File: src/rtl/thermostat_pkg.sv
`default_nettype none
// ============================================================================
// Module  : thermostat_pkg
// Purpose : Shared types and default constants for the thermostat sequencer.
//           Holds the sequencer state encoding and the default timing
//           parameters used by thermostat_sequencer and thermo_debounce.
// Revision: 1.0 - initial release
// ============================================================================
package thermostat_pkg;

  localparam int STATE_W = 2;

  typedef enum logic [STATE_W-1:0] {
    ST_IDLE  = 2'd0,
    ST_HEAT  = 2'd1,
    ST_COOL  = 2'd2,
    ST_TRAIL = 2'd3
  } state_t;

  localparam int C_MIN_ON_CYC_DEF    = 8;
  localparam int C_MIN_OFF_CYC_DEF   = 16;
  localparam int C_FAN_TRAIL_CYC_DEF = 4;
  localparam int C_CNT_W_DEF         = 8;
  localparam int C_DEB_CYC_DEF       = 4;

endpackage : thermostat_pkg
`default_nettype wire

File: src/rtl/thermo_debounce.sv
`default_nettype none
// ============================================================================
// Module  : thermo_debounce
// Purpose : 1-bit two-flop synchronizer followed by a stability filter. The
//           filtered output only takes a new value once the synchronized
//           input has differed from it for DEB_CYC consecutive cycles.
//           Total latency from input change to output is 2 + DEB_CYC cycles.
// Ports   : clk    - system clock, rising edge
//           rst_n  - asynchronous active-low reset (output resets to 0)
//           i_d    - raw asynchronous input
//           o_q    - synchronized, filtered output
// Revision: 1.0 - initial release
// ============================================================================
module thermo_debounce
  import thermostat_pkg::*;
#(
  parameter int DEB_CYC = C_DEB_CYC_DEF
) (
  input  logic clk,
  input  logic rst_n,
  input  logic i_d,
  output logic o_q
);

  localparam int            C_CW   = (DEB_CYC < 2) ? 1 : $clog2(DEB_CYC);
  localparam logic [C_CW-1:0] C_LAST = C_CW'(DEB_CYC - 1);
  localparam logic [C_CW-1:0] C_ONE  = C_CW'(1);

  logic            r_sync1;
  logic            r_sync2;
  logic            r_q;
  logic [C_CW-1:0] r_cnt;

  // The counter tracks how long the synchronized input has disagreed with
  // the filtered value; any return to agreement restarts the count.
  always_ff @(posedge clk or negedge rst_n) begin
    if (!rst_n) begin
      r_sync1 <= 1'b0;
      r_sync2 <= 1'b0;
      r_q     <= 1'b0;
      r_cnt   <= '0;
    end else begin
      r_sync1 <= i_d;
      r_sync2 <= r_sync1;
      if (r_sync2 == r_q) begin
        r_cnt <= '0;
      end else if (r_cnt >= C_LAST) begin
        r_q   <= r_sync2;
        r_cnt <= '0;
      end else begin
        r_cnt <= r_cnt + C_ONE;
      end
    end
  end

  assign o_q = r_q;

endmodule : thermo_debounce
`default_nettype wire

File: src/rtl/thermostat_sequencer.sv
`default_nettype none
// ============================================================================
// Module  : thermostat_sequencer
// Purpose : Clocked heater / aircon / fan controller with short-cycle
//           protection (minimum on-time, minimum off-time lockout) and a fan
//           run-on period after every heat or cool cycle.
//           Optional macro THERMO_DEBOUNCE_EN: too_cold / too_hot pass
//           through thermo_debounce before the demand decode.
// Ports   : clk      - system clock, rising edge
//           rst_n    - asynchronous active-low reset
//           too_cold - room below setpoint
//           too_hot  - room above setpoint
//           mode     - 1 = heat mode, 0 = cool mode
//           fan_on   - manual fan request
//           heater   - heater enable (registered)
//           aircon   - aircon enable (registered)
//           fan      - fan enable (registered)
//           lockout  - off-time lockout active (registered)
// Revision: 1.0 - initial release
// ============================================================================
module thermostat_sequencer
  import thermostat_pkg::*;
#(
  parameter int MIN_ON_CYC    = C_MIN_ON_CYC_DEF,
  parameter int MIN_OFF_CYC   = C_MIN_OFF_CYC_DEF,
  parameter int FAN_TRAIL_CYC = C_FAN_TRAIL_CYC_DEF,
  parameter int CNT_W         = C_CNT_W_DEF
) (
  input  logic clk,
  input  logic rst_n,
  input  logic too_cold,
  input  logic too_hot,
  input  logic mode,
  input  logic fan_on,
  output logic heater,
  output logic aircon,
  output logic fan,
  output logic lockout
);

  localparam logic [CNT_W-1:0] C_CNT_MAX    = {CNT_W{1'b1}};
  localparam logic [CNT_W-1:0] C_CNT_ONE    = CNT_W'(1);
  localparam logic [CNT_W-1:0] C_ON_LAST    = CNT_W'(MIN_ON_CYC - 1);
  localparam logic [CNT_W-1:0] C_TRAIL_LAST = CNT_W'(FAN_TRAIL_CYC - 1);
  localparam logic [CNT_W-1:0] C_OFF_LOAD   = CNT_W'(MIN_OFF_CYC);

  // --------------------------------------------------------------------------
  // Temperature input conditioning
  // --------------------------------------------------------------------------
  logic w_cold;
  logic w_hot;

`ifdef THERMO_DEBOUNCE_EN
  thermo_debounce #(
    .DEB_CYC (C_DEB_CYC_DEF)
  ) u_deb_cold (
    .clk   (clk),
    .rst_n (rst_n),
    .i_d   (too_cold),
    .o_q   (w_cold)
  );

  thermo_debounce #(
    .DEB_CYC (C_DEB_CYC_DEF)
  ) u_deb_hot (
    .clk   (clk),
    .rst_n (rst_n),
    .i_d   (too_hot),
    .o_q   (w_hot)
  );
`else
  assign w_cold = too_cold;
  assign w_hot  = too_hot;
`endif

  // A simultaneous cold/hot indication is a sensor conflict: no demand.
  logic w_heat_req;
  logic w_cool_req;

  assign w_heat_req =  mode & w_cold & ~w_hot;
  assign w_cool_req = ~mode & w_hot  & ~w_cold;

  // --------------------------------------------------------------------------
  // State and counters
  // --------------------------------------------------------------------------
  state_t           r_state;
  logic [CNT_W-1:0] r_on_cnt;
  logic [CNT_W-1:0] r_off_cnt;
  logic [CNT_W-1:0] r_trail_cnt;
  logic             r_heater;
  logic             r_aircon;
  logic             r_fan;
  logic             r_lockout;

  state_t           w_state_nxt;
  logic [CNT_W-1:0] w_on_cnt_nxt;
  logic [CNT_W-1:0] w_off_cnt_nxt;
  logic [CNT_W-1:0] w_trail_cnt_nxt;
  logic [CNT_W-1:0] w_on_cnt_inc;
  logic [CNT_W-1:0] w_trail_cnt_inc;
  logic             w_heater_nxt;
  logic             w_aircon_nxt;
  logic             w_fan_nxt;
  logic             w_lockout_nxt;
  logic             w_off_clear;

  always_ff @(posedge clk or negedge rst_n) begin
    if (!rst_n) begin
      r_state     <= ST_IDLE;
      r_on_cnt    <= '0;
      r_off_cnt   <= '0;
      r_trail_cnt <= '0;
      r_heater    <= 1'b0;
      r_aircon    <= 1'b0;
      r_fan       <= 1'b0;
      r_lockout   <= 1'b0;
    end else begin
      r_state     <= w_state_nxt;
      r_on_cnt    <= w_on_cnt_nxt;
      r_off_cnt   <= w_off_cnt_nxt;
      r_trail_cnt <= w_trail_cnt_nxt;
      r_heater    <= w_heater_nxt;
      r_aircon    <= w_aircon_nxt;
      r_fan       <= w_fan_nxt;
      r_lockout   <= w_lockout_nxt;
    end
  end

  always_comb begin
    w_state_nxt     = r_state;
    w_on_cnt_nxt    = r_on_cnt;
    w_trail_cnt_nxt = r_trail_cnt;
    w_off_clear     = (r_off_cnt == '0);
    w_on_cnt_inc    = (r_on_cnt    == C_CNT_MAX) ? r_on_cnt    : r_on_cnt    + C_CNT_ONE;
    w_trail_cnt_inc = (r_trail_cnt == C_CNT_MAX) ? r_trail_cnt : r_trail_cnt + C_CNT_ONE;
    // Off-time counts down whenever nonzero; it can only be nonzero in
    // TRAIL and IDLE because HEAT/COOL are entered with it at zero.
    w_off_cnt_nxt   = w_off_clear ? r_off_cnt : r_off_cnt - C_CNT_ONE;

    case (r_state)
      ST_IDLE: begin
        // Requests during lockout are not remembered; they must persist.
        if (w_heat_req && w_off_clear) begin
          w_state_nxt  = ST_HEAT;
          w_on_cnt_nxt = '0;
        end else if (w_cool_req && w_off_clear) begin
          w_state_nxt  = ST_COOL;
          w_on_cnt_nxt = '0;
        end
      end

      ST_HEAT: begin
        w_on_cnt_nxt = w_on_cnt_inc;
        if ((r_on_cnt >= C_ON_LAST) && !w_heat_req) begin
          w_state_nxt     = ST_TRAIL;
          w_off_cnt_nxt   = C_OFF_LOAD;
          w_trail_cnt_nxt = '0;
        end
      end

      ST_COOL: begin
        w_on_cnt_nxt = w_on_cnt_inc;
        if ((r_on_cnt >= C_ON_LAST) && !w_cool_req) begin
          w_state_nxt     = ST_TRAIL;
          w_off_cnt_nxt   = C_OFF_LOAD;
          w_trail_cnt_nxt = '0;
        end
      end

      ST_TRAIL: begin
        // Fixed-length run-on; demand is ignored until back in IDLE.
        w_trail_cnt_nxt = w_trail_cnt_inc;
        if (r_trail_cnt >= C_TRAIL_LAST) begin
          w_state_nxt = ST_IDLE;
        end
      end

      default: begin
        w_state_nxt = ST_IDLE;
      end
    endcase

    // Outputs are registered decodes of the next state, giving one cycle
    // of latency from input sample to actuator.
    w_heater_nxt  = (w_state_nxt == ST_HEAT);
    w_aircon_nxt  = (w_state_nxt == ST_COOL);
    w_fan_nxt     = (w_state_nxt == ST_IDLE) ? fan_on : 1'b1;
    w_lockout_nxt = (w_off_cnt_nxt != '0);
  end

  assign heater  = r_heater;
  assign aircon  = r_aircon;
  assign fan     = r_fan;
  assign lockout = r_lockout;

endmodule : thermostat_sequencer
`default_nettype wire

File: config.mk
export PLATFORM = asap7
export DESIGN_NAME = thermostat_sequencer
export DESIGN_NICKNAME = d
export VERILOG_FILES = /design/src/rtl/thermostat_pkg.sv /design/src/rtl/thermo_debounce.sv /design/src/rtl/thermostat_sequencer.sv
export SDC_FILE = /design/constraint.sdc
export NUM_CORES = 1
export LEC_CHECK = 0
export BUFFER_PORTS_ARGS = -buffer_cell BUFx2_ASAP7_75t_R
export CELL_PAD_IN_SITES_DETAIL_PLACEMENT = 0
export CELL_PAD_IN_SITES_GLOBAL_PLACEMENT = 1
export CORE_MARGIN = 1
export CORE_UTILIZATION = 53
export CORNER = BC
export CTS_CLUSTER_DIAMETER = 15
export CTS_CLUSTER_SIZE = 14
export DETAILED_ROUTE_END_ITERATION = 6
export GPL_ROUTABILITY_DRIVEN = 0
export GPL_TIMING_DRIVEN = 1
export PLACE_DENSITY = 0.95
export SLEW_MARGIN = 5
export SYNTH_ARGS = -nofsm -noshare
export SYNTH_HDL_FRONTEND = slang
export SYNTH_HIERARCHICAL = 1
export SYNTH_MINIMUM_KEEP_SIZE = 0
export SYNTH_SLANG_ARGS = --single-unit
export TNS_END_PERCENT = 30
File: constraint.sdc
# times in ps, capacitances in fF
create_clock -name clk -period 430 [get_ports clk]
set_clock_uncertainty 5 [all_clocks]
set_input_delay 129 -clock clk [delete_from_list [all_inputs] [get_ports clk]]
set_output_delay 129 -clock clk [all_outputs]
set_load 1 [all_outputs]
File: asap7_excerpts/config.mk
# Some lines of asap7/config.mk
# The design's config.mk overrides what is set with ?=.
export DONT_USE_CELLS          = *x1p*_ASAP7* *xp*_ASAP7*
export DONT_USE_CELLS          += SDF* ICG*
export IO_PLACER_H             ?= M4
export IO_PLACER_V             ?= M5
export MIN_ROUTING_LAYER       ?= M2
export MIN_CLK_ROUTING_LAYER   ?= M4
export MAX_ROUTING_LAYER       ?= M7
File: asap7_excerpts/tech.lef
# Some lines of asap7/lef/asap7_tech_1x_201209.lef
LAYER M1
  TYPE ROUTING ;
  DIRECTION VERTICAL ;
  PITCH 0.036 ;
  WIDTH 0.018 ;
END M1
LAYER M2
  TYPE ROUTING ;
  DIRECTION HORIZONTAL ;
  WIDTH 0.018 ;
  PITCH 0.045 0.036 ;
END M2
LAYER M3
  TYPE ROUTING ;
  DIRECTION VERTICAL ;
  PITCH 0.036 ;
  WIDTH 0.018 ;
END M3
LAYER M4
  TYPE ROUTING ;
  DIRECTION HORIZONTAL ;
  PITCH 0.048 ;
  WIDTH 0.024 ;
END M4
LAYER M5
  TYPE ROUTING ;
  DIRECTION VERTICAL ;
  PITCH 0.048 ;
  WIDTH 0.024 ;
END M5
LAYER M6
  TYPE ROUTING ;
  DIRECTION HORIZONTAL ;
  PITCH 0.064 ;
  WIDTH 0.032 ;
END M6
LAYER M7
  TYPE ROUTING ;
  DIRECTION VERTICAL ;
  PITCH 0.064 ;
  WIDTH 0.032 ;
  TYPE ROUTING ;
  DIRECTION VERTICAL ;
END M7
# Some lines of asap7/lef/asap7sc7p5t_28_R_1x_220121a.lef
SITE asap7sc7p5t
  CLASS CORE ;
  SIZE 0.054 BY 0.270 ;
END asap7sc7p5t
File: asap7_excerpts/setRC.tcl
# Some lines of asap7/setRC.tcl
# kohm/um and fF/um, for estimates until the routed wires are extracted.
set_layer_rc -layer M2 -resistance 4.62311E-02 -capacitance 1.84542E-01
set_layer_rc -layer M3 -resistance 3.63251E-02 -capacitance 1.53955E-01
set_layer_rc -layer M4 -resistance 2.03083E-02 -capacitance 1.89434E-01
set_layer_rc -layer M5 -resistance 1.93005E-02 -capacitance 1.71593E-01
set_layer_rc -layer M6 -resistance 1.18619E-02 -capacitance 1.76146E-01
set_layer_rc -layer M7 -resistance 1.25311E-02 -capacitance 1.47030E-01
set_wire_rc -signal -resistance 3.23151E-02 -capacitance 1.73323E-01
set_wire_rc -clock -resistance 5.13971E-02 -capacitance 1.44549E-01
File: asap7_excerpts/cells.lib
/* Excerpt of the cell library that the flow read, with its values unchanged. Cells: for some kinds
   of gate, the type with the most total area after synthesis of run 1. Some cells of the worst
   setup path after layout of run 1 are included. Delay tables are given for some arcs of that path.
   Units and nominal conditions, the same in each file, are given once. Everything else is left out.
   */
/* asap7/lib/NLDM/asap7sc7p5t_AO_RVT_FF_nldm_211120.lib.gz */
library (asap7sc7p5t_AO_RVT_FF_nldm_211120) {
  delay_model : table_lookup;
  capacitive_load_unit (1,ff);
  leakage_power_unit : "1pW";
  time_unit : "1ps";
  voltage_unit : "1V";
  nom_temperature : 0;
  nom_voltage : 0.77;
  operating_conditions (PVT_0P77V_0C) {
    process : 1;
    temperature : 0;
    voltage : 0.77;
  }
  cell (AO21x1_ASAP7_75t_R) {
    area : 0.08748;
    leakage_power () {
      value : 82.0151;
    }
    pin (Y) {
      direction : output;
      function : "(A1 * A2) + (B)";
    }
    pin (A1) {
      direction : input;
      capacitance : 0.620008;
    }
    pin (A2) {
      direction : input;
      capacitance : 0.634173;
    }
    pin (B) {
      direction : input;
      capacitance : 0.634463;
    }
  }
}
/* asap7/lib/NLDM/asap7sc7p5t_INVBUF_RVT_FF_nldm_220122.lib.gz */
library (asap7sc7p5t_INVBUF_RVT_FF_nldm_211120) {
  lu_table_template (delay_template_7x7_x1) {
    variable_1 : input_net_transition;
    variable_2 : total_output_net_capacitance;
  }
  cell (BUFx2_ASAP7_75t_R) {
    area : 0.0729;
    pin (Y) {
      direction : output;
      function : "A";
      timing () {
        related_pin : "A";
        timing_sense : positive_unate;
        timing_type : combinational;
        cell_rise (delay_template_7x7_x1) {
          index_1 ("5, 10, 20, 40, 80, 160, 320");
          index_2 ("1.44, 2.88, 5.76, 11.52, 23.04, 46.08, 92.16");
          values ( \
            "12.833, 15.1458, 19.2469, 27.0069, 42.2618, 72.6543, 133.354", \
            "14.375, 16.6819, 20.7855, 28.5441, 43.7948, 74.1835, 134.892", \
            "17.1077, 19.4002, 23.4934, 31.2509, 46.5124, 76.8973, 137.61", \
            "20.8177, 23.184, 27.2907, 35.1222, 50.3904, 80.7705, 141.482", \
            "25.6039, 28.1015, 32.3042, 40.0777, 55.4388, 85.8452, 146.558", \
            "31.6728, 34.398, 38.8072, 46.5747, 61.8341, 92.0182, 152.527", \
            "38.4882, 41.6179, 46.4592, 54.3858, 69.8277, 100.137, 160.306" \
          );
        }
      }
    }
    pin (A) {
      direction : input;
      capacitance : 0.577042;
    }
  }
  cell (INVx1_ASAP7_75t_R) {
    area : 0.04374;
    leakage_power () {
      value : 32.6162;
    }
    pin (Y) {
      direction : output;
      function : "!A";
      timing () {
        related_pin : "A";
        timing_sense : negative_unate;
        timing_type : combinational;
        cell_rise (delay_template_7x7_x1) {
          index_1 ("5, 10, 20, 40, 80, 160, 320");
          index_2 ("0.72, 1.44, 2.88, 5.76, 11.52, 23.04, 46.08");
          values ( \
            "5.14806, 7.10554, 10.9386, 18.4988, 33.611, 63.8098, 124.057", \
            "6.61307, 8.77241, 12.5882, 20.1878, 35.2695, 65.3812, 125.717", \
            "8.68634, 11.5546, 16.0743, 23.6779, 38.7117, 68.7532, 129.057", \
            "11.5826, 15.3862, 21.4407, 30.6086, 45.8807, 76.0423, 136.01", \
            "15.5679, 20.7902, 28.861, 41.2033, 59.6935, 89.9615, 149.886", \
            "21.3729, 28.3053, 39.0587, 55.8996, 80.5968, 117.616, 178.899", \
            "30.1036, 39.2435, 53.6985, 75.924, 109.691, 159.007, 233.942" \
          );
        }
      }
    }
    pin (A) {
      direction : input;
      capacitance : 0.683716;
    }
  }
}
/* asap7/lib/NLDM/asap7sc7p5t_SIMPLE_RVT_FF_nldm_211120.lib.gz */
library (asap7sc7p5t_SIMPLE_RVT_FF_nldm_250407) {
  cell (NOR2x1_ASAP7_75t_R) {
    area : 0.08748;
    cell_leakage_power : 45.8729;
    leakage_power () {
      value : 45.8729;
    }
    pin (Y) {
      direction : output;
      function : "(!A * !B)";
    }
    pin (A) {
      direction : input;
      capacitance : 1.08944;
    }
    pin (B) {
      direction : input;
      capacitance : 1.10419;
    }
  }
}
/* asap7/lib/NLDM/asap7sc7p5t_SEQ_RVT_FF_nldm_220123.lib */
library (asap7sc7p5t_SEQ_RVT_FF_nldm_220123) {
  lu_table_template (delay_template_7x7) {
    variable_1 : input_net_transition;
    variable_2 : total_output_net_capacitance;
  }
  cell (DFFASRHQNx1_ASAP7_75t_R) {
    area : 0.37908;
    leakage_power () {
      value : 190.671;
    }
    pin (QN) {
      direction : output;
      function : "IQN";
      timing () {
        related_pin : "CLK";
        timing_sense : non_unate;
        timing_type : rising_edge;
        cell_fall (delay_template_7x7) {
          index_1 ("5, 10, 20, 40, 80, 160, 320");
          index_2 ("0.72, 1.44, 2.88, 5.76, 11.52, 23.04, 46.08");
          values ( \
            "36.5224, 40.4407, 46.7566, 56.3899, 71.9257, 99.6584, 153.253", \
            "38.0546, 41.9779, 48.2945, 57.9249, 73.4601, 101.169, 154.744", \
            "40.8568, 44.7739, 51.0991, 60.73, 76.2625, 103.966, 157.508", \
            "45.0069, 48.9207, 55.2367, 64.8754, 80.4174, 108.155, 161.747", \
            "50.5199, 54.4289, 60.7485, 70.3828, 85.9414, 113.695, 167.257", \
            "57.7569, 61.6462, 67.9493, 77.5765, 93.1119, 120.851, 174.49", \
            "66.8251, 70.6945, 76.9778, 86.5942, 102.135, 129.85, 183.41" \
          );
        }
      }
    }
    pin (CLK) {
      direction : input;
      capacitance : 0.503152;
    }
    pin (D) {
      direction : input;
      capacitance : 0.623429;
    }
    pin (RESETN) {
      direction : input;
      capacitance : 0.802909;
    }
    pin (SETN) {
      direction : input;
      capacitance : 1.16446;
    }
    ff (IQN,IQNN) {
      clear : "!SETN";
      clocked_on : "CLK";
      next_state : "!D";
      preset : "!RESETN";
    }
  }
}
* Cells and area after synthesis of run 1, for the excerpt's cell types *
instances and area
  library cell                   count  area of all instances (µm²)
  DFFASRHQNx1                    30     11.372
  NOR2x1                         14     1.225
  AO21x1                         13     1.137
  INVx1                          23     1.006
  BUFx2                          1      0.073
  types not in the excerpt (28)  95     10.731
  all cells                      176    25.544

* Worst setup path after layout of run 1, arc by arc *
With extracted wires. A load is pins plus wire; the timer also models wire resistance, so a delay can differ from the table's value at that load.

start of the path
  path type = reg2out
  clock arrival at the launching flip-flop = 35.6 ps

arcs
  library cell  pins       edges         input wire delay (ps)  input slew (ps)  output load (fF)  cell delay (ps)
  DFFASRHQNx1   CLK -> QN  rise -> fall  0.0                    19.6             0.73              40.8
  INVx1         A -> Y     fall -> rise  0.1                    14.2             0.64              7.2
  BUFx2         A -> Y     rise -> rise  0.0                    8.1              1.09              13.2

end of the path
  data arrival time = 97.0 ps
  data required time = 296.0 ps
  path slack = 199.0 ps

==> results of run 1 <==
-- cells by family after synthesis --
family / share of synthesized area, %
simple gates: 27.3
compound gates: 18.8
xor+xnor: 1.88
buf+inv: 7.31
flops: 44.5
other cells: 0.171
-- per-stage QoR --
stage          setup WS [ps]  hold WS (ps)  instances  power (mW)  area (um2)
2_1_floorplan            180          30.3        205      0.0740        26.8
3_3_place_gp             165          31.9        257      0.0777        28.1
3_5_place_dp             164          32.6        257      0.0778        28.1
4_1_cts                  198          32.8        265       0.159        29.0
5_1_grt                  193          32.9        265       0.162        29.0
6_report                 199          32.7        265       0.157        29.0
-- synthesized netlist by cell type (2+ instances only) --
cell / instances
OR2x4: 2
XNOR2x2: 3
OA21x2: 4
OR4x1: 2
AO21x1: 13
OR2x2: 5
AND4x1: 4
AND2x2: 11
OAI22x1: 3
NOR2x2: 2
INVx1: 23
NAND2x1: 5
NOR2x1: 14
OA211x2: 5
OR3x4: 2
AND5x1: 2
AOI211x1: 4
BUFx3: 2
AO221x1: 5
BUFx6f: 3
AND3x1: 10
AOI21x1: 3
OR3x1: 10
DFFASRHQNx1: 30
-- metal layers --
metal / vias up / routed length, um
M7: - / 0
M6: 0 / 0
M5: 0 / 6
M4: 9 / 29
M3: 70 / 175
M2: 929 / 155
M1: 649 / -
-- sequential cells by signal (all words and copies together), names as in the netlist --
| register | flops |
|---|---|
| r_state | 2 |
| aircon | 1 |
| fan | 1 |
| r_on_cnt | 8 |
| lockout | 1 |
| r_trail_cnt | 8 |
| r_off_cnt | 8 |
| heater | 1 |
-- cell type report --
| type | count | area [um2] | share of cell area [%] |
|---|---|---|---|
| timing repair buffer | 9 | 0.656 | 2.27 |
| tap | 50 | 1.46 | 5.04 |
| clock buffer | 8 | 0.889 | 3.07 |
| tie | 30 | 1.31 | 4.53 |
| multi-input combinational | 115 | 12.3 | 42.3 |
| sequential | 30 | 11.4 | 39.3 |
| inverter | 23 | 1.01 | 3.47 |
-- worst register-to-register path: stages, from the launching register on --
cell	delay [ps]
DFFASRHQNx1	51
OR3x1	43
OR4x1	32
AND3x1	37
NOR2x2	17
AO221x1	23
-- worst max path at each step --
stage	startpoint	to	slack, ps	depth (start not counted)
2_1_floorplan	too_cold	r_trail_cnt[2]	180	6
3_3_place_gp	too_cold	r_trail_cnt[2]	165	6
3_5_place_dp	too_cold	r_trail_cnt[2]	164	6
4_1_cts	fan	fan	198	2
5_1_grt	fan	fan	193	2
6_report	fan	fan	199	2
-- where the power goes --
part	internal (mW)	leakage [nW]	switching, mW
Clock	0.0468	0.674	0.0350
Combinational	0.00140	11.6	0.00575
Sequential	0.0683	3.32	0.0000504
Total	0.117	15.6	0.0408
==> run_results.csv, run 1 <==
group,metric,value,unit
sta,rsz0062_at_grt,"false",
sta,fmax,4330,MHz
hold_path,holdPathEnd,"r_off_cnt[7]",
detailed_routing,firstDrtPassIters,2,
worst_setup_path,rr_startpoint,"r_on_cnt[1]",
global_route,grt_max_degree,31,
sta,final-hold-violation-count,0,
synth,ys_seq_elements,30,
sta,finalCriticalPeriod,231,ps
worst_setup_path,rrSetupSlack,208,ps
cts,postCtsSetupBuffers,0,
floorplanning,ioPinCount,10,
worst_setup_path,critPathArrivalTime,97,ps
synth,synth_ff_type,"DFFASRHQNx1",
floorplanning,die_y,8.94,um
run,max_cap_violations,0,
detailed_routing,postRouteWirelength,366,um
global_route,grt_overflow_total,0,
synth,netlist_top_cells_area,"DFFASRHQNx1 (45%), NOR2x1 (4.8%), AO21x1 (4.5%)",
worst_setup_path,cp_cell_sequence,"INVx1, BUFx2",
run_status,status,"finished, final reports clean",
global_route,m3_usage,11.8,%
worst_setup_path,crit_slowest_cell,"DFFASRHQNx1",
worst_setup_path,r2r_end,"r_on_cnt[2]",
cts,clkTransAtPathRegs,20,ps
sta,fin_setup_tns,0,ps
layout,diodes,0,
power,power_leakage,15.6,nW
layout,layout_common_cells,"DFFASRHQNx1 (30), TIEHIx1 (30), INVx1 (23)",
synth,ys_seq_area_share,44.5,%
detailed_routing,drt_iter0_markers,48,
synth,postSynthCellCount,176,
synth,synth_area,25.5,um2
floorplanning,coreArea,46.7,um2
power,vdd_drop_max,1.46,mV
cts,cts_sinks,30,
global_route,grt-busiest-layer,"M2",
sta,finalMaxSlewViolations,0,
sta,post-route-period-util,53.7,%
global_route,m4_usage,2.62,%
cts,tritoncts,"built",
cts,h-tree-depth,2,
cts,numCtsBuffers,5,
placed_design,place_hpwl,272,um
global_route,track_usage,6.25,%
global_route,grt_pass1_vias,1478,
worst_setup_path,cp_top_family,"flip-flops",
sta,tightest_slew,95.5,ps
global_route,grt_use_m2,14.7,%
cts,ctsHoldBuffers,0,
floorplanning,start_util,54.7,%
worst_setup_path,critPathLaunchType,"flip-flop",
floorplanning,die_w,8.94,um
worst_setup_path,cp-end-kind,"primary output",
layout,layout-drive-gt1-share,26.0,%
detailed_routing,postRouteAntennaNets,0,
worst_setup_path,reg2reg_depth,5,
detailed_routing,via_per_inst,6.25,
cts,clockRootBuffer,"BUFx2",
layout,fillers,259,
layout,final_nets,220,
worst_setup_path,worst_ep_required_time,296,ps
sta,maxSlewHeadroom,70.2,%
power,cellPowerDensity,5430,nW/um2
synth,ys_types,33,
cts,ctsResizeCount,0,
hold_path,holdPathStages,1,
cts,cts.path.max_buffers,2,
worst_setup_path,crit_fanout,1,
placed_design,io_buffers,9,
hold_path,hp-class,"flip-flop to flip-flop",
cts,clk_latency,37,ps
global_route,grt_pass1_wl,640,um
detailed_routing,dr_total_vias,1657,
layout,final_util,62.1,%
hold_path,hp-start,"r_off_cnt[7]",
synth,yosysTopAreaCell,"DFFASRHQNx1",
detailed_routing,drc,0,
floorplanning,num_rows,25,
layout,area_growth,13.4,%
synth,yosys_warnings,32,
worst_setup_path,max_stage_delay,41,ps
worst_setup_path,cp_num_buf_inv,2,
worst_setup_path,criticalPathCategory,"flip-flop to primary output",
detailed_routing,wl_per_cell,1.38,um
sta,setup_viol,0,
synth,yosysTopAreaCellShare,44.5,%
floorplanning,die_area,80.0,um2
synth,avgSynthCellArea,0.145,um2
synth,async_reset_ff_share,100,%
No activity file was read; power rests on OpenSTA's default activity.
==> run 2: changes to the inputs <==
- CORE_UTILIZATION: 53 -> 50
- PLACE_DENSITY: 0.95 -> 0.91
- clock period: 430 -> 240 ps (I/O delays scaled with it)
==> run_results.csv, run 2 (synthesized netlist as in run 1, its figures left out) <==
group,metric,value,unit
run_status,status,"finished, final reports clean",
sta,finalMaxSlewViolations,0,
placed_design,io_buffers,9,
detailed_routing,postRouteWirelength,377,um
worst_setup_path,cp-end-kind,"flip-flop",
sta,fin_setup_tns,0,ps
global_route,grt_pass1_wl,672,um
cts,ctsResizeCount,0,
layout,diodes,0,
power,cellPowerDensity,9610,nW/um2
worst_setup_path,max_stage_delay,51,ps
worst_setup_path,cp_num_buf_inv,0,
detailed_routing,postRouteAntennaNets,0,
cts,cts_sinks,30,
global_route,grt_max_degree,31,
layout,fin_cells,268,
cts,tritoncts,"built",
layout,layout-drive-gt1-share,26.4,%
sta,holdWs,31.9,ps
placed_design,dp_slack,25.5,ps
sta,post-route-period-util,90.6,%
sta,maxSlewHeadroom,69.5,%
floorplanning,num_rows,26,
sta,setup_ws,22.6,ps
detailed_routing,wl_per_cell,1.41,um
layout,reg.largest.list,"r_off_cnt: 8 flops, r_on_cnt: 8 flops, r_trail_cnt: 8 flops",
hold_path,hp-class,"flip-flop to flip-flop",
power,power_leakage,15.6,nW
worst_setup_path,crit_fanout,11,
floorplanning,start_util,51.4,%
power,vdd_drop_max,2.99,mV
global_route,track_usage,6.09,%
floorplanning,die_area,83.7,um2
cts,ctsHoldBuffers,0,
detailed_routing,drt_iter0_markers,23,
worst_setup_path,cp_cell_sequence,"OR3x1, OR4x1, AND3x1, NOR2x2, AO221x1",
detailed_routing,drc,0,
sta,setup_viol,0,
cts,cts.path.max_buffers,2,
worst_setup_path,worst_ep_required_time,260,ps
cts,clk_latency,37,ps
sta,rsz0062_at_grt,"false",
worst_setup_path,crit_slowest_cell,"DFFASRHQNx1",
worst_setup_path,criticalPathCategory,"flip-flop to flip-flop",
cts,clkTransAtPathRegs,21,ps
layout,layout_common_cells,"DFFASRHQNx1 (30), TIEHIx1 (30), INVx1 (23)",
cts,postCtsSetupBuffers,0,
worst_setup_path,critPathLaunchType,"flip-flop",
layout,final_nets,221,
floorplanning,die_w,9.15,um
cts,clockRootBuffer,"BUFx2",
global_route,grt_pass1_vias,1525,
detailed_routing,via_per_inst,6.12,
sta,finalCriticalPeriod,217,ps
worst_setup_path,critPathArrivalTime,238,ps
floorplanning,coreArea,49.7,um2
sta,fmax,4600,MHz
global_route,grt_overflow_total,0,
run,max_cap_violations,0,
placed_design,dp_cells,260,
layout,area_growth,13.8,%
cts,h-tree-depth,2,
placed_design,place_hpwl,277,um
sta,final-hold-violation-count,0,
cts,numCtsBuffers,5,
sta,tightest_slew,97.6,ps
detailed_routing,firstDrtPassIters,3,
floorplanning,die_y,9.15,um
floorplanning,ioPinCount,10,
detailed_routing,dr_total_vias,1641,
worst_setup_path,cp_top_family,"simple AND/OR/NAND/NOR gates",
## run 2: changes by cell type in the layout (fill, tap and decap cells not counted), sizes merged
cell	change
BUF	+1
## run 2: worst paths after layout
kind	from	depth (start not counted)	slack [ps]	endpoint
setup / recovery	r_on_cnt[1]	5	23	r_on_cnt[2]
hold / removal	r_off_cnt[7]	1	32	r_off_cnt[7]
setup reg to reg	r_on_cnt[1]	5	23	r_on_cnt[2]
hold reg to reg	r_off_cnt[7]	1	32	r_off_cnt[7]
max in group asynchronous	rst_n	1	166	r_trail_cnt[4]
min in group asynchronous	rst_n	1	43	r_on_cnt[3]
## run 2: worst reg2reg max path, stage delays in order (launching register included)
cell and delay [ps]:
DFFASRHQNx1 51, OR3x1 43, OR4x1 32, AND3x1 36, NOR2x2 17, AO221x1 22
## run 2: power by group
group	internal (mW)	switching, mW
registers	0.122	0.0000913
clock network	0.0798	0.0640
logic	0.00252	0.0104
total	0.205	0.0745
## run 2: cell type report
| cell class | count | area (um2) |
|---|---|---|
| timing repair buffer | 10 | 0.744 |
| tap | 52 | 1.52 |
| inverter | 23 | 1.01 |
| sequential | 30 | 11.4 |
| tie | 30 | 1.31 |
| clock buffer | 8 | 0.846 |
| fill | 284 | 20.6 |
| multi-input combinational | 115 | 12.3 |
## run 2: through the flow
| step | power, mW | utilization (%) | cell area [um2] |
|---|---|---|---|
| 2_1_floorplan | 0.133 | - | 26.8 |
| 3_3_place_gp | 0.139 | 56.8 | 28.2 |
| 6_report | 0.279 | 58.5 | 29.1 |
| 4_1_cts | 0.281 | 58.5 | 29.1 |
| 5_1_grt | 0.287 | 58.5 | 29.1 |
| 3_5_place_dp | 0.139 | 56.8 | 28.2 |
## run 2: per-layer routing
metal  vias up  wire length [um]  GRT usage, %
M5           0                15          2.75
M6           0                 0             0
M7           -                 0             0
M1         651                 -             -
M3          51               191          11.6
M2         922               153          13.8
M4          17                17          1.72
==> run 3: changes to the inputs <==
- CORE_UTILIZATION: 50 -> 51
- CTS_BUF_LIST: unset -> BUFx8_ASAP7_75t_R
- PLACE_DENSITY: 0.91 -> 0.93
==> run_results.csv, run 3 (synthesized netlist as in run 1, its figures left out) <==
group,metric,value,unit
worst_setup_path,cp-end-kind,"flip-flop",
global_route,track_usage,6.61,%
layout,final_util,61.4,%
detailed_routing,wl_per_cell,1.46,um
run_status,status,"finished, final reports clean",
cts,cts_sinks,30,
detailed_routing,drc,0,
cts,clkTransAtPathRegs,11,ps
sta,rsz0062_at_grt,"false",
global_route,grt_max_degree,31,
sta,tightest_slew,96.5,ps
hold_path,hp-class,"flip-flop to flip-flop",
cts,clockRootBuffer,"BUFx8",
layout,final_area,29.1,um2
power,power_leakage,15.7,nW
placed_design,io_buffers,9,
worst_setup_path,critPathArrivalTime,235,ps
global_route,grt_pass1_wl,679,um
floorplanning,die_y,9.08,um
floorplanning,start_util,53.9,%
cts,numCtsBuffers,5,
worst_setup_path,rr_startpoint,"r_on_cnt[1]",
sta,finalCriticalPeriod,219,ps
cts,cts.path.max_buffers,2,
sta,holdWs,34.7,ps
sta,fin_setup_tns,0,ps
detailed_routing,wl_m3,207,um
layout,reg.largest.list,"r_off_cnt: 8 flops, r_on_cnt: 8 flops, r_trail_cnt: 8 flops",
power,p_int,0.224,mW
global_route,grt_pass1_vias,1561,
detailed_routing,postRouteWirelength,388,um
layout,final_nets,220,
detailed_routing,wl_m4,20,um
detailed_routing,firstDrtPassIters,3,
global_route,grt_overflow_total,0,
cts,ctsResizeCount,0,
placed_design,place_hpwl,291,um
power,seqPwrFrac,40.9,%
sta,finalMaxSlewViolations,0,
layout,layout-drive-gt1-share,25.1,%
worst_setup_path,cp-startpoint,"r_on_cnt[1]",
detailed_routing,drt_iter0_markers,22,
worst_setup_path,crit_fanout,11,
sta,post-route-period-util,91.0,%
sta,final-hold-violation-count,0,
floorplanning,num_rows,25,
floorplanning,coreArea,47.4,um2
detailed_routing,dr_total_vias,1598,
worst_setup_path,criticalPathCategory,"flip-flop to flip-flop",
worst_setup_path,worst_ep_required_time,256,ps
power,clkPwrFrac,54.8,%
sta,setup_viol,0,
floorplanning,die_w,9.08,um
floorplanning,ioPinCount,10,
power,p_switching,0.0786,mW
layout,diodes,0,
power,vdd_drop_max,3.19,mV
cts,tritoncts,"built",
layout,layout_common_cells,"DFFASRHQNx1 (30), TIEHIx1 (30), INVx1 (25)",
layout,area_growth,13.9,%
cts,clk_latency,36,ps
hold_path,hp-start,"r_off_cnt[7]",
run,max_cap_violations,0,
power,pwr-share-comb,4.3,%
worst_setup_path,critPathLaunchType,"flip-flop",
floorplanning,die_area,82.4,um2
cts,postCtsSetupBuffers,0,
sta,fmax,4580,MHz
detailed_routing,postRouteAntennaNets,0,
cts,h-tree-depth,2,
placed_design,placed_area,28.1,um2
detailed_routing,wl_m2,150,um
power,cellPowerDensity,10400,nW/um2
power,p_sw_share,25.9,%
sta,maxSlewHeadroom,69.8,%
detailed_routing,via_per_inst,6.03,
cts,ctsHoldBuffers,0,
## run 3: cell count changes in the layout (fill, tap and decap cells not counted), sizes merged
cell	previous run	this run
INV	23	26
BUF	18	14
## run 3: area by class of cell
cell class                      instances  area [um2]
Fill cell                             247        18.3
Tap cell                               50        1.46
Clock inverter                          3       0.160
Sequential cell                        30        11.4
Clock buffer                            5       0.875
Multi-Input combinational cell        115        12.3
Inverter                               23        1.01
Timing Repair Buffer                    9       0.656
Tie cell                               30        1.31
## run 3: worst max-delay path: stages, from the launching register on
cell and delay, ps:
DFFASRHQNx1 49, OR3x1 42, OR4x1 31, AND3x1 37, NOR2x2 16, AO221x1 22
## run 3: per-layer routing
metal  vias up  part of all wire [%]  GRT usage (%)
M1         649                     -              -
M2         892                    39           13.7
M3          49                    53           13.9
M4           8                   5.2           2.53
M5           0                   2.3           2.00
M6           0                     0              0
M7           -                     0              0
## run 3: final timing paths
check	end	slack (ps)	cells past startpoint
worst max-delay path	r_on_cnt[2]	21	5
max in group asynchronous	r_on_cnt[1]	164	1
worst min register to register	r_off_cnt[7]	35	1
worst max register to register	r_on_cnt[2]	21	5
worst min-delay path	r_off_cnt[7]	35	1
min in group asynchronous	r_trail_cnt[3]	47	1
## run 3: through the flow
step | power [mW] | instances | worst slack [ps]
3_5_place_dp | 0.139 | 257 | 24.3
3_3_place_gp | 0.139 | 257 | 29.3
4_1_cts | 0.305 | 265 | 22.6
6_report | 0.303 | 265 | 21.5
2_1_floorplan | 0.133 | 205 | 43.0
5_1_grt | 0.312 | 265 | 13.2
## run 3: power groups by stage
stage / Sequential [mW] / Combinational [mW] / Clock [mW]
floorplan: 0.126 / 0.00612 / 0
global placement: 0.127 / 0.0128 / 0
detailed placement: 0.127 / 0.0129 / 0
CTS: 0.124 / 0.0129 / 0.168
global route: 0.124 / 0.0140 / 0.174
finish: 0.124 / 0.0129 / 0.166
